### src/rtl/mul_sequencer.sv
// Operand FIFO, issue FSM and one-entry result slot in front of a sequential multiplier.
// Pairs are popped one at a time; each product is held until the consumer acknowledges it.
module mul_sequencer #(
  parameter int unsigned x     = 8,
  parameter int unsigned DEPTH = 4
) (
  input  logic                     clk,
  input  logic                     reset,
  input  logic                     in_valid,
  output logic                     in_ready,
  input  logic [x-1:0]             in_a,
  input  logic [x-1:0]             in_b,
  output logic                     start,
  output logic [x-1:0]             OpA,
  output logic [x-1:0]             OpB,
  input  logic                     busy,
  input  logic                     ready,
  input  logic [2*x-1:0]           mul,
  output logic                     res_valid,
  input  logic                     res_ack,
  output logic [2*x-1:0]           res,
  output logic [$clog2(DEPTH):0]   level
);

  localparam int unsigned PW = $clog2(DEPTH);
  localparam int unsigned LW = PW + 1;

  typedef enum logic [1:0] {S_IDLE, S_ISSUE, S_ARM, S_WAIT} state_t;

  state_t          r_state;
  state_t          w_state_nxt;

  logic [x-1:0]    r_mem_a [DEPTH];
  logic [x-1:0]    r_mem_b [DEPTH];
  logic [PW-1:0]   r_wr_ptr;
  logic [PW-1:0]   r_rd_ptr;
  logic [LW-1:0]   r_level;
  logic            r_start;
  logic [x-1:0]    r_opa;
  logic [x-1:0]    r_opb;
  logic [2*x-1:0]  r_res;
  logic            r_res_valid;

  logic            w_push;
  logic            w_pop;
  logic            w_capture;
  logic            w_start_nxt;
  logic            w_slot_free;
  logic            w_fifo_nonempty;

  // A full FIFO never refills in the cycle it is popped.
  assign in_ready        = (r_level != LW'(DEPTH)) && reset;
  assign w_push          = in_valid && in_ready;
  assign w_slot_free     = !r_res_valid || res_ack;
  assign w_fifo_nonempty = (r_level != '0);

  always_ff @(posedge clk) begin
    if (!reset) r_state <= S_IDLE;
    else        r_state <= w_state_nxt;
  end

  // ARM waits for busy so a ready left over from the previous operation is ignored.
  always_comb begin
    w_state_nxt = r_state;
    case (r_state)
      S_IDLE:  if (w_fifo_nonempty && w_slot_free) w_state_nxt = S_ISSUE;
      S_ISSUE: w_state_nxt = S_ARM;
      S_ARM:   if (busy) w_state_nxt = S_WAIT;
      S_WAIT:  if (ready && !busy) w_state_nxt = S_IDLE;
      default: w_state_nxt = S_IDLE;
    endcase
  end

  always_comb begin
    w_pop       = 1'b0;
    w_start_nxt = 1'b0;
    w_capture   = 1'b0;
    case (r_state)
      S_IDLE: begin
        w_pop       = w_fifo_nonempty && w_slot_free;
        w_start_nxt = w_fifo_nonempty && w_slot_free;
      end
      S_WAIT:  w_capture = ready && !busy;
      default: ;
    endcase
  end

  always_ff @(posedge clk) begin
    if (w_push) begin
      r_mem_a[r_wr_ptr] <= in_a;
      r_mem_b[r_wr_ptr] <= in_b;
    end
  end

  always_ff @(posedge clk) begin
    if (!reset) begin
      r_wr_ptr    <= '0;
      r_rd_ptr    <= '0;
      r_level     <= '0;
      r_start     <= 1'b0;
      r_opa       <= '0;
      r_opb       <= '0;
      r_res       <= '0;
      r_res_valid <= 1'b0;
    end else begin
      r_start <= w_start_nxt;
      r_level <= r_level + LW'(w_push) - LW'(w_pop);
      if (w_push) r_wr_ptr <= r_wr_ptr + PW'(1);
      if (w_pop) begin
        r_rd_ptr <= r_rd_ptr + PW'(1);
        r_opa    <= r_mem_a[r_rd_ptr];
        r_opb    <= r_mem_b[r_rd_ptr];
      end
      // Capture and ack never coincide: issue needs the slot free first.
      if (w_capture) begin
        r_res       <= mul;
        r_res_valid <= 1'b1;
      end else if (r_res_valid && res_ack) begin
        r_res_valid <= 1'b0;
      end
    end
  end

  assign start     = r_start;
  assign OpA       = r_opa;
  assign OpB       = r_opb;
  assign res       = r_res;
  assign res_valid = r_res_valid;
  assign level     = r_level;

endmodule

### config.mk
export PLATFORM = ihp-sg13g2
export DESIGN_NAME = mul_sequencer
export DESIGN_NICKNAME = d
export VERILOG_FILES = /design/src/rtl/mul_sequencer.sv
export SDC_FILE = /design/constraint.sdc
export NUM_CORES = 1
export LEC_CHECK = 0
export BUFFER_PORTS_ARGS = -buffer_cell sg13g2_buf_2
export CAP_MARGIN = 20
export CORE_MARGIN = 25
export CORE_UTILIZATION = 40
export CTS_BUF_LIST = sg13g2_buf_2
export DETAILED_ROUTE_END_ITERATION = 7
export SYNTH_ARGS = -nofsm -noshare
export SYNTH_HDL_FRONTEND = slang
export SYNTH_SLANG_ARGS = --single-unit
### constraint.sdc
create_clock -name clk -period 1.6 [get_ports clk]
set_clock_uncertainty 0.15 [all_clocks]
set_input_delay 0.16 -clock clk [delete_from_list [all_inputs] [get_ports clk]]
set_output_delay 0.16 -clock clk [all_outputs]
set_load 0.02 [all_outputs]
# ---- Word level (Yosys, flattened, before mapping)
# Memories as Yosys holds them, arrays and structs flattened. A register that Yosys moved wholly into a read port is not among the register bits.
# Cells that the tools add are included.
dict set report op_classes {
  add_sub_neg 4
  multipliers 0
  div 0
  order_cmp 0
  n_eq_ne 7
  n_shift 0
  muxes 10
  bitwise 0
  reduce_logical 14
}
# operator n
set ops {}
lappend ops {{$pmux W2 S4} 1}
lappend ops {{$mux W1} 6}
lappend ops {{$mux W2} 3}
lappend ops {{$ne A2 B2 Y1 const B} 3}
lappend ops {{$logic_and A1 B1 Y1} 5}
lappend ops {{$add A2 B1 Y2 const B} 2}
lappend ops {{$eq A2 B2 Y1 const B} 2}
lappend ops {{$logic_not A1 Y1} 4}
lappend ops {{$add A3 B1 Y3} 1}
lappend ops {{$ne A3 B3 Y1 const B} 1}
lappend ops {{$reduce_and A3 Y1} 1}
lappend ops {{$reduce_bool A3 Y1} 1}
lappend ops {{$sub A3 B1 Y3} 1}
lappend ops {{$eq A2 B1 Y1 const B} 1}
lappend ops {{$logic_not A2 Y1} 1}
lappend ops {{$reduce_bool A2 Y1} 1}
lappend ops {{$logic_or A1 B1 Y1} 1}
dict set report word_totals {
  register_bits 27
  latchBits 0
  ramBits 64
  mem_bits_ro 0
  input_bits 38
  out_inout_bits 38
  wordCells 44
  mem_count 2
}
# name depth width read_ports rd_ports_with_merged_regs write_ports line
set mem_list {}
lappend mem_list {r_mem_a 4 8 1 1 1 33} ;# logic [x-1:0] r_mem_a [DEPTH];
lappend mem_list {r_mem_b 4 8 1 1 1 34} ;# logic [x-1:0] r_mem_b [DEPTH];

# ---- Logic depth before layout (Yosys ltp)
# Gate-level depths: netlist (run 1).
dict set report depth {
  depth_word 5
  ltp_mapped 7
  depth_no_buf 4
}

# ---- Worst setup path before layout (run 1)
# Ideal clock, no wire load.
dict set report synth_timing {
  kind {register to register}
  start {register r_level[0] (netlist: level[0])}
  end {memory r_mem_a[2][0]}
  setup_ps 122
  t_arrival_ps 1197
  path_slack_ps 132
  path_stages_with_launch 7
  path_buffers 2
  path_cell_list {dfrbpq_1 > nand2b_2 > o21ai_1 > buf_4 > nor4_2 > buf_8 > mux2_1}
}
dict set report synth_between {
  elab_chain_len 5
}
# element line
set synth_rtl {}
lappend synth_rtl {{start, declared} 37} ;# logic [LW-1:0] r_level;
lappend synth_rtl {{start signal, assigned} 107} ;# r_level <= r_level + LW'(w_push) - LW'(w_pop);
lappend synth_rtl {{$ne A3 B3 Y1} 52} ;# assign in_ready = (r_level != LW'(DEPTH)) && reset;
lappend synth_rtl {{$logic_and A1 B1 Y1} 52}
lappend synth_rtl {{$logic_and A1 B1 Y1} 53} ;# assign w_push = in_valid && in_ready;
lappend synth_rtl {{$mux W1} 89} ;# if (w_push) begin
lappend synth_rtl {{$mux W1 (implied by the code)} 90} ;# r_mem_a[r_wr_ptr] <= in_a;
lappend synth_rtl {{end, declared} 33}
# No other way between the ends.

# ---- Worst setup path in the final report (run 1)
dict set report layout_timing {
  start {register r_level[2] (netlist: level[2])}
  end {memory r_mem_a[1][1]}
}
# The elaborated chain is that of the path after synthesis.

==> metrics.md, run 1 <==
| Metric | Value |
|---|---|
| Row Count | 38 |
| CTS clk-pin slew, worst paths | 0.08 ns |
| Pwr Density | 541.3 mW/mm2 |
| Total Routing Usage GR | 5.505% |
| Num CTS Buffers | 17 |
| Final min period | 1.419 ns |
| Top cells by area, synth | dfrbpq_1 (60%), mux2_1 (16%), mux4_1 (7.0%) |
| Worst Path Required | 1.69 ns |
| Initial antenna violation count | 0 |
| FMAX | around 0.70 GHz |
| Synthesis warning total | 1 |
| DRT Metal2 WL | 8010 um |
| Total Neg Setup Slack | 0 ns |
| CTS Sinks | 107 |
| HP Class | in -> reg |
| Crit start category | flop |
| Setup CP Type | reg -> reg |
| Maximum number of pins on one net before global-route repair | 17 |
| Failing checks | fanout limit |
| Nets | 638 |
| Post-DP HPWL | 11810 um |
| # Taps | 0 |
| Clock buffer depth | 2 |
| Die ar. | around 0.039 mm2 |
| Final ANT Viol Nets | 0 |
| Top post-synthesis cells by count | dfrbpq_1 (107), mux2_1 (75), nand2_1 (34), o21ai_1 (21) |
| FF+latch count, synth | 107 |
| Core ar. | 0.02117 mm2 |
| Max FO, Critical Path | 7 |
| Placed Area | 0.01018 mm2 |
| I/O pin cnt | 76 |
| Final Cycle Share | 88.68% |
| Pins over their fanout limit | 1 |
| Filler Cell Count | 1132 |
| Netlist cell types | 35 |
| Vias in the first global route | 3541 |
| IO Port Bufs | 75 |
| Vias | ~3.2k |
| Die height | ~200 um |
| Total Routed Length | ~16000 um |
| LEAKAGE | 702.8 nW |
| Skew-Pair Late Insertion Delay | ~0.35 ns |
| Mapped Area | between 0.008 and 0.009 mm2 |
| Drt first pass iters | 4 |
| Antenna diodes | 0 |
| Syn Inst Count | 352 |
| CP Capture Type | flop |
| WL/cell | 25.80 um |
| Synth top area share | 59.96% |
| Final Max Tran Viols | 0 |
| Initial core utilization | 41.30% |
| Number of H-tree levels | 4 |
| Final Hold Fails | 0 |
| Status | complete, but fails checks |
| Top-count cell post-synth | dfrbpq_1 |
| Ys flop type | dfrbpq_1 |
| Sequential area share after synthesis | roughly 60% |
| DR WL Metal3 | 7518 um |
| Via density | 5.265 |
| RSZ-0062 raised after global routing | false |
| Max-cap violation count | 0 |
| Relative slew margins | 86.01% |
| Synth area leader | dfrbpq_1 |
| Final instance area | 0.01101 mm2 |
| GR Overflow Total | 0 |
| VDD IR max | around 5.2 mV |
| Root buffer cell | buf_2 |
| Drt drc | 0 |
| CTS tree | built |
| GPL Wtd Cong | 0.5657 |
| Measured slew at the worst slew-check pin | 0.3508 ns |
| Layout cell share with drive strength beyond 1 | 19.40% |
| Mean Syn Cell Area | around 25 um2 |
| Horiz. Die Dim | 197.8 um |
| DR iter-0 viols | 121 |
| First-pass GRT wire length | 24310 um |
| Number of gates resized after cts | 0 |
| Synthesis-to-layout area growth | 25.97% |
| Crit path arrival time | 1.51 ns |
| Metal4 wire length | 28 um |
| Final setup violating endpoints | 0 |
[cell families after synthesis]
| kind of cell | Yosys count | share of synthesized area (%) |
|---|---|---|
| AO/OA/AOI/OAI | 27 | 2.822 |
| other | 1 | 0.08302 |
| flip-flops | 107 | 59.96 |
| multiplexers | 97 | 23.91 |
| buffers and inverters | 30 | 3.466 |
| AND/OR/NAND/NOR | 87 | 9.257 |
| XOR/XNOR | 3 | 0.4981 |
[metrics by stage]
step	std cells	power [mW]	hold slack [ns]	worst slack, ns	utilization [%]
2_1_floorplan	458	4.977	0.1391	0.1318	-
3_3_place_gp	540	5.214	0.1312	0.1347	48.08
3_5_place_dp	540	5.243	0.1349	0.08124	48.08
4_1_cts	599	6.012	0.0002625	0.05144	51.79
5_1_grt	603	6.204	0.02348	0.06993	52.02
6_report	603	5.961	0.05702	0.1811	52.02
[layer usage]
metal	vias up	GRT usage (%)	share of wire, %
Metal3	12	9.248	48
Metal5	-	0	0
Metal4	0	0	0.18
Metal2	1432	13.18	51
Metal1	1731	-	-
[what timing repair did]
| item | in CTS | in global routing |
|---|---|---|
| endpoints found under the hold margin | 86 | 2 |
| setup buffers | 0 | 2 |
| hold buffers | 37 | 2 |
| setup endpoints to repair | 0 | 43 |
[cell type report]
type / instances / area, um2 / share of cell area (%)
Clock inverter: 5 / 27.22 / 0.2472
Clock buffer: 17 / 154.2 / 1.401
Sequential cell: 107 / 5242 / 47.60
Multi-Input combinational cell: 214 / 3190 / 28.97
Inverter: 8 / 43.55 / 0.3955
Timing Repair Buffer: 145 / 1579 / 14.34
Tie cell: 107 / 776.6 / 7.052
[critical path, stage by stage, from the launching register on]
cell	delay [ns]
dfrbpq_1	0.25
nand2b_2	0.07
o21ai_1	0.07
buf_2	0.12
nor3_2	0.22
buf_1	0.22
mux2_1	0.20
[where the power goes]
group | switching (mW) | internal [mW] | total [mW]
clock network | 0.535 | 0.218 | 0.754
logic | 0.349 | 0.547 | 0.896
registers | 0.158 | 4.15 | 4.31
[cell usage in the layout (no fill, tap or decap), types with 2 or more instances in the layout]
cell type / n
or2_1: 2
o21ai_1: 21
nor3_2: 2
dfrbpq_1: 107
buf_1: 22
a21oi_1: 5
buf_2: 99
nor4_2: 2
tiehi: 107
inv_1: 13
xnor2_1: 2
and4_1: 2
or4_2: 2
nand2b_1: 2
dlygate4sd3_1: 39
mux2_2: 6
nand2_1: 34
mux4_1: 16
nor2b_1: 3
or3_2: 2
mux2_1: 75
nor2_1: 8
nor3_1: 4
nor4_1: 2
and2_1: 16
[registers in the layout, summed over array words and instances, names as in the netlist]
register   flops
res_valid      1
r_mem_b       32
r_rd_ptr       2
OpA            8
r_wr_ptr       2
r_state        2
level          3
res           16
r_mem_a       32
start          1
OpB            8
[final timing paths]
path,to,slack (ns),cells past startpoint,from
hold reg to reg,OpA[5]$_SDFFE_PN0P_,0.15,2,OpA[5]$_SDFFE_PN0P_
hold / removal,level[2]$_SDFF_PN0_,0.06,3,reset
setup / recovery,r_mem_a[1][1]$_DFFE_PP_,0.18,6,level[2]$_SDFF_PN0_
setup reg to reg,r_mem_a[1][1]$_DFFE_PP_,0.18,6,level[2]$_SDFF_PN0_
No activity file was read; power rests on OpenSTA's default activity.
==> run 2: changes to the inputs <==
HOLD_SLACK_MARGIN = 0.1   (was default)
SETUP_SLACK_MARGIN = 0.3   (was default)
==> metrics.md, run 2 (synthesis gave the netlist of run 1 again) <==
| Metric | Value |
|---|---|
| Initial antenna violation count | 0 |
| Final Cycle Share | 79.87% |
| Total Neg Setup Slack | 0 ns |
| CTS Sinks | 107 |
| Logic pwr share | 16.0% |
| Worst Path Required | roughly 1.7 ns |
| Pwr Density | roughly 530 mW/mm2 |
| CTS tree | built |
| Most frequent cells in the layout | tiehi (107), dfrbpq_1 (102), buf_2 (101) |
| Drt first pass iters | 4 |
| Vias in the first global route | 3657 |
| Sequential power share | 71.4% |
| Crit path arrival time | 1.36 ns |
| WL/cell | 25.50 um |
| Fin util | 54.27% |
| Status | complete, but fails checks |
| Max FO, Critical Path | 6 |
| Vias | 3283 |
| Num CTS Buffers | 17 |
| HP Class | reg -> reg |
| Max-cap violation count | 0 |
| Final setup violating endpoints | 0 |
| Int Power | 4.978 mW |
| Pins over their fanout limit | 1 |
| Top sig layer | Metal4 |
| Post-DP HPWL | about 12000 um |
| First-pass GRT wire length | 24480 um |
| FMAX | 0.7825 GHz |
| Antenna diodes | 0 |
| VDD IR max | 5.291 mV |
| Final instance area | 0.01149 mm2 |
| Placed cell count | 543 |
| Core ar. | ~0.021 mm2 |
| Maximum number of pins on one net before global-route repair | 17 |
| Clock buffer depth | 2 |
| Crit start category | flop |
| IO Port Bufs | 75 |
| Skew-Pair Late Insertion Delay | 0.34 ns |
| Metal4 wire length | roughly 83 um |
| Clk pwr share | about an eighth |
| Relative slew margins | 89.69% |
| Final min period | 1.278 ns |
| Setup CP Type | reg -> reg |
| Commonest non-fill, non-tap cell in the layout | tiehi |
| Switching Share | 17.60% |
| Initial core utilization | 41.30% |
| Nets | ~660 |
| Horiz. Die Dim | 197.8 um |
| GPL Wtd Cong | about 0.56 |
| GR Overflow Total | 0 |
| Drt drc | 0 |
| DR iter-0 viols | about 130 |
| RSZ-0062 raised after global routing | true |
| DRT Metal2 WL | 8089 um |
| Root buffer cell | buf_2 |
| Synthesis-to-layout area growth | 31.40% |
| Row Count | 38 |
| Number of H-tree levels | 4 |
| Layout cell share with drive strength beyond 1 | 23.09% |
| I/O pin cnt | between 70 and 80 |
| Via density | 5.228 |
| Die height | 197.8 um |
| # Taps | 0 |
| Measured slew at the worst slew-check pin | 0.2586 ns |
| Total Routed Length | 16010 um |
| CP Capture Type | flop |
| CTS clk-pin slew, worst paths | about 0.08 ns |
| Final Hold Fails | 0 |
| Placed Area | 0.01025 mm2 |
| DR WL Metal3 | 7841 um |
| Failing checks | fanout limit |
| LEAKAGE | 680.2 nW |
| Net Switching | 1.063 mW |
| Die ar. | 0.03914 mm2 |
| Total Routing Usage GR | 5.565% |
| Final ANT Viol Nets | 0 |
| Final Max Tran Viols | 0 |
| Final non-filler cell total | 628 |
==> run 2: changes by cell type in the layout (fill, tap and decap cells not counted), moves of 2 or more <==
cell / before / now
dlygate4sd3_1: 39 / 43
dfrbpq_1: 107 / 102
buf_2: 99 / 101
buf_8: 1 / 12
dfrbpq_2: 0 / 5
buf_4: 1 / 8
==> run 2: final timing paths <==
path / startpoint / end / slack (ns) / cells after the start
worst max register to register: level[0]$_SDFF_PN0_ / r_mem_b[0][4]$_DFFE_PP_ / 0.32 / 6
worst max-delay path: level[0]$_SDFF_PN0_ / r_mem_b[0][4]$_DFFE_PP_ / 0.32 / 6
worst min-delay path: OpB[7]$_SDFFE_PN0P_ / OpB[7]$_SDFFE_PN0P_ / 0.15 / 2
worst min register to register: OpB[7]$_SDFFE_PN0P_ / OpB[7]$_SDFFE_PN0P_ / 0.15 / 2
==> run 2: power by group through the flow <==
stage | Clock (mW) | Sequential (mW) | Combinational, mW
floorplan | 0 | 4.37 | 0.611
global placement | 0 | 4.39 | 0.845
detailed placement | 0 | 4.40 | 0.854
CTS | 0.787 | 4.32 | 0.946
global route | 0.880 | 4.34 | 1.06
finish | 0.762 | 4.32 | 0.965
==> run 2: stage by stage <==
stage | setup slack (ns) | power (mW) | hold slack, ns
3_3_place_gp | 0.1882 | 5.235 | 0.1312
6_report | 0.3221 | 6.042 | 0.1533
3_5_place_dp | 0.1675 | 5.257 | 0.1345
2_1_floorplan | 0.1754 | 4.983 | 0.1391
4_1_cts | 0.2881 | 6.052 | 0.1565
5_1_grt | 0.2564 | 6.277 | 0.1659
==> run 2: layout make-up <==
cell class                 count  area [um2]
timing repair buffer         170        2030
clock buffer                  17       154.2
fill                        1123        9680
clock inverter                 5       27.22
tie                          107       776.6
sequential                   107        5251
multi-input combinational    214        3204
inverter                       8       43.55
==> run 2: layer usage <==
| metal | track usage (%) | vias up |
|---|---|---|
| Metal1 | - | 1780 |
| Metal3 | 9.945 | 19 |
| Metal4 | 0 | 0 |
| Metal2 | 12.55 | 1484 |
| Metal5 | 0 | - |
==> run 2: critical path, stage by stage (launching register included) <==
cell,delay (ns)
dfrbpq_2,0.21
nand2b_2,0.09
o21ai_1,0.08
buf_8,0.10
or4_2,0.28
buf_4,0.12
mux2_1,0.14
==> run 2: repair_timing <==
action                                 in CTS  in global routing
endpoints found under the hold margin      97                  0
gates resized for setup                    13                 19
setup endpoints to repair                  75                 88
pin swaps                                   6                  6
setup buffers                               8                 12
hold buffers                               43                  0
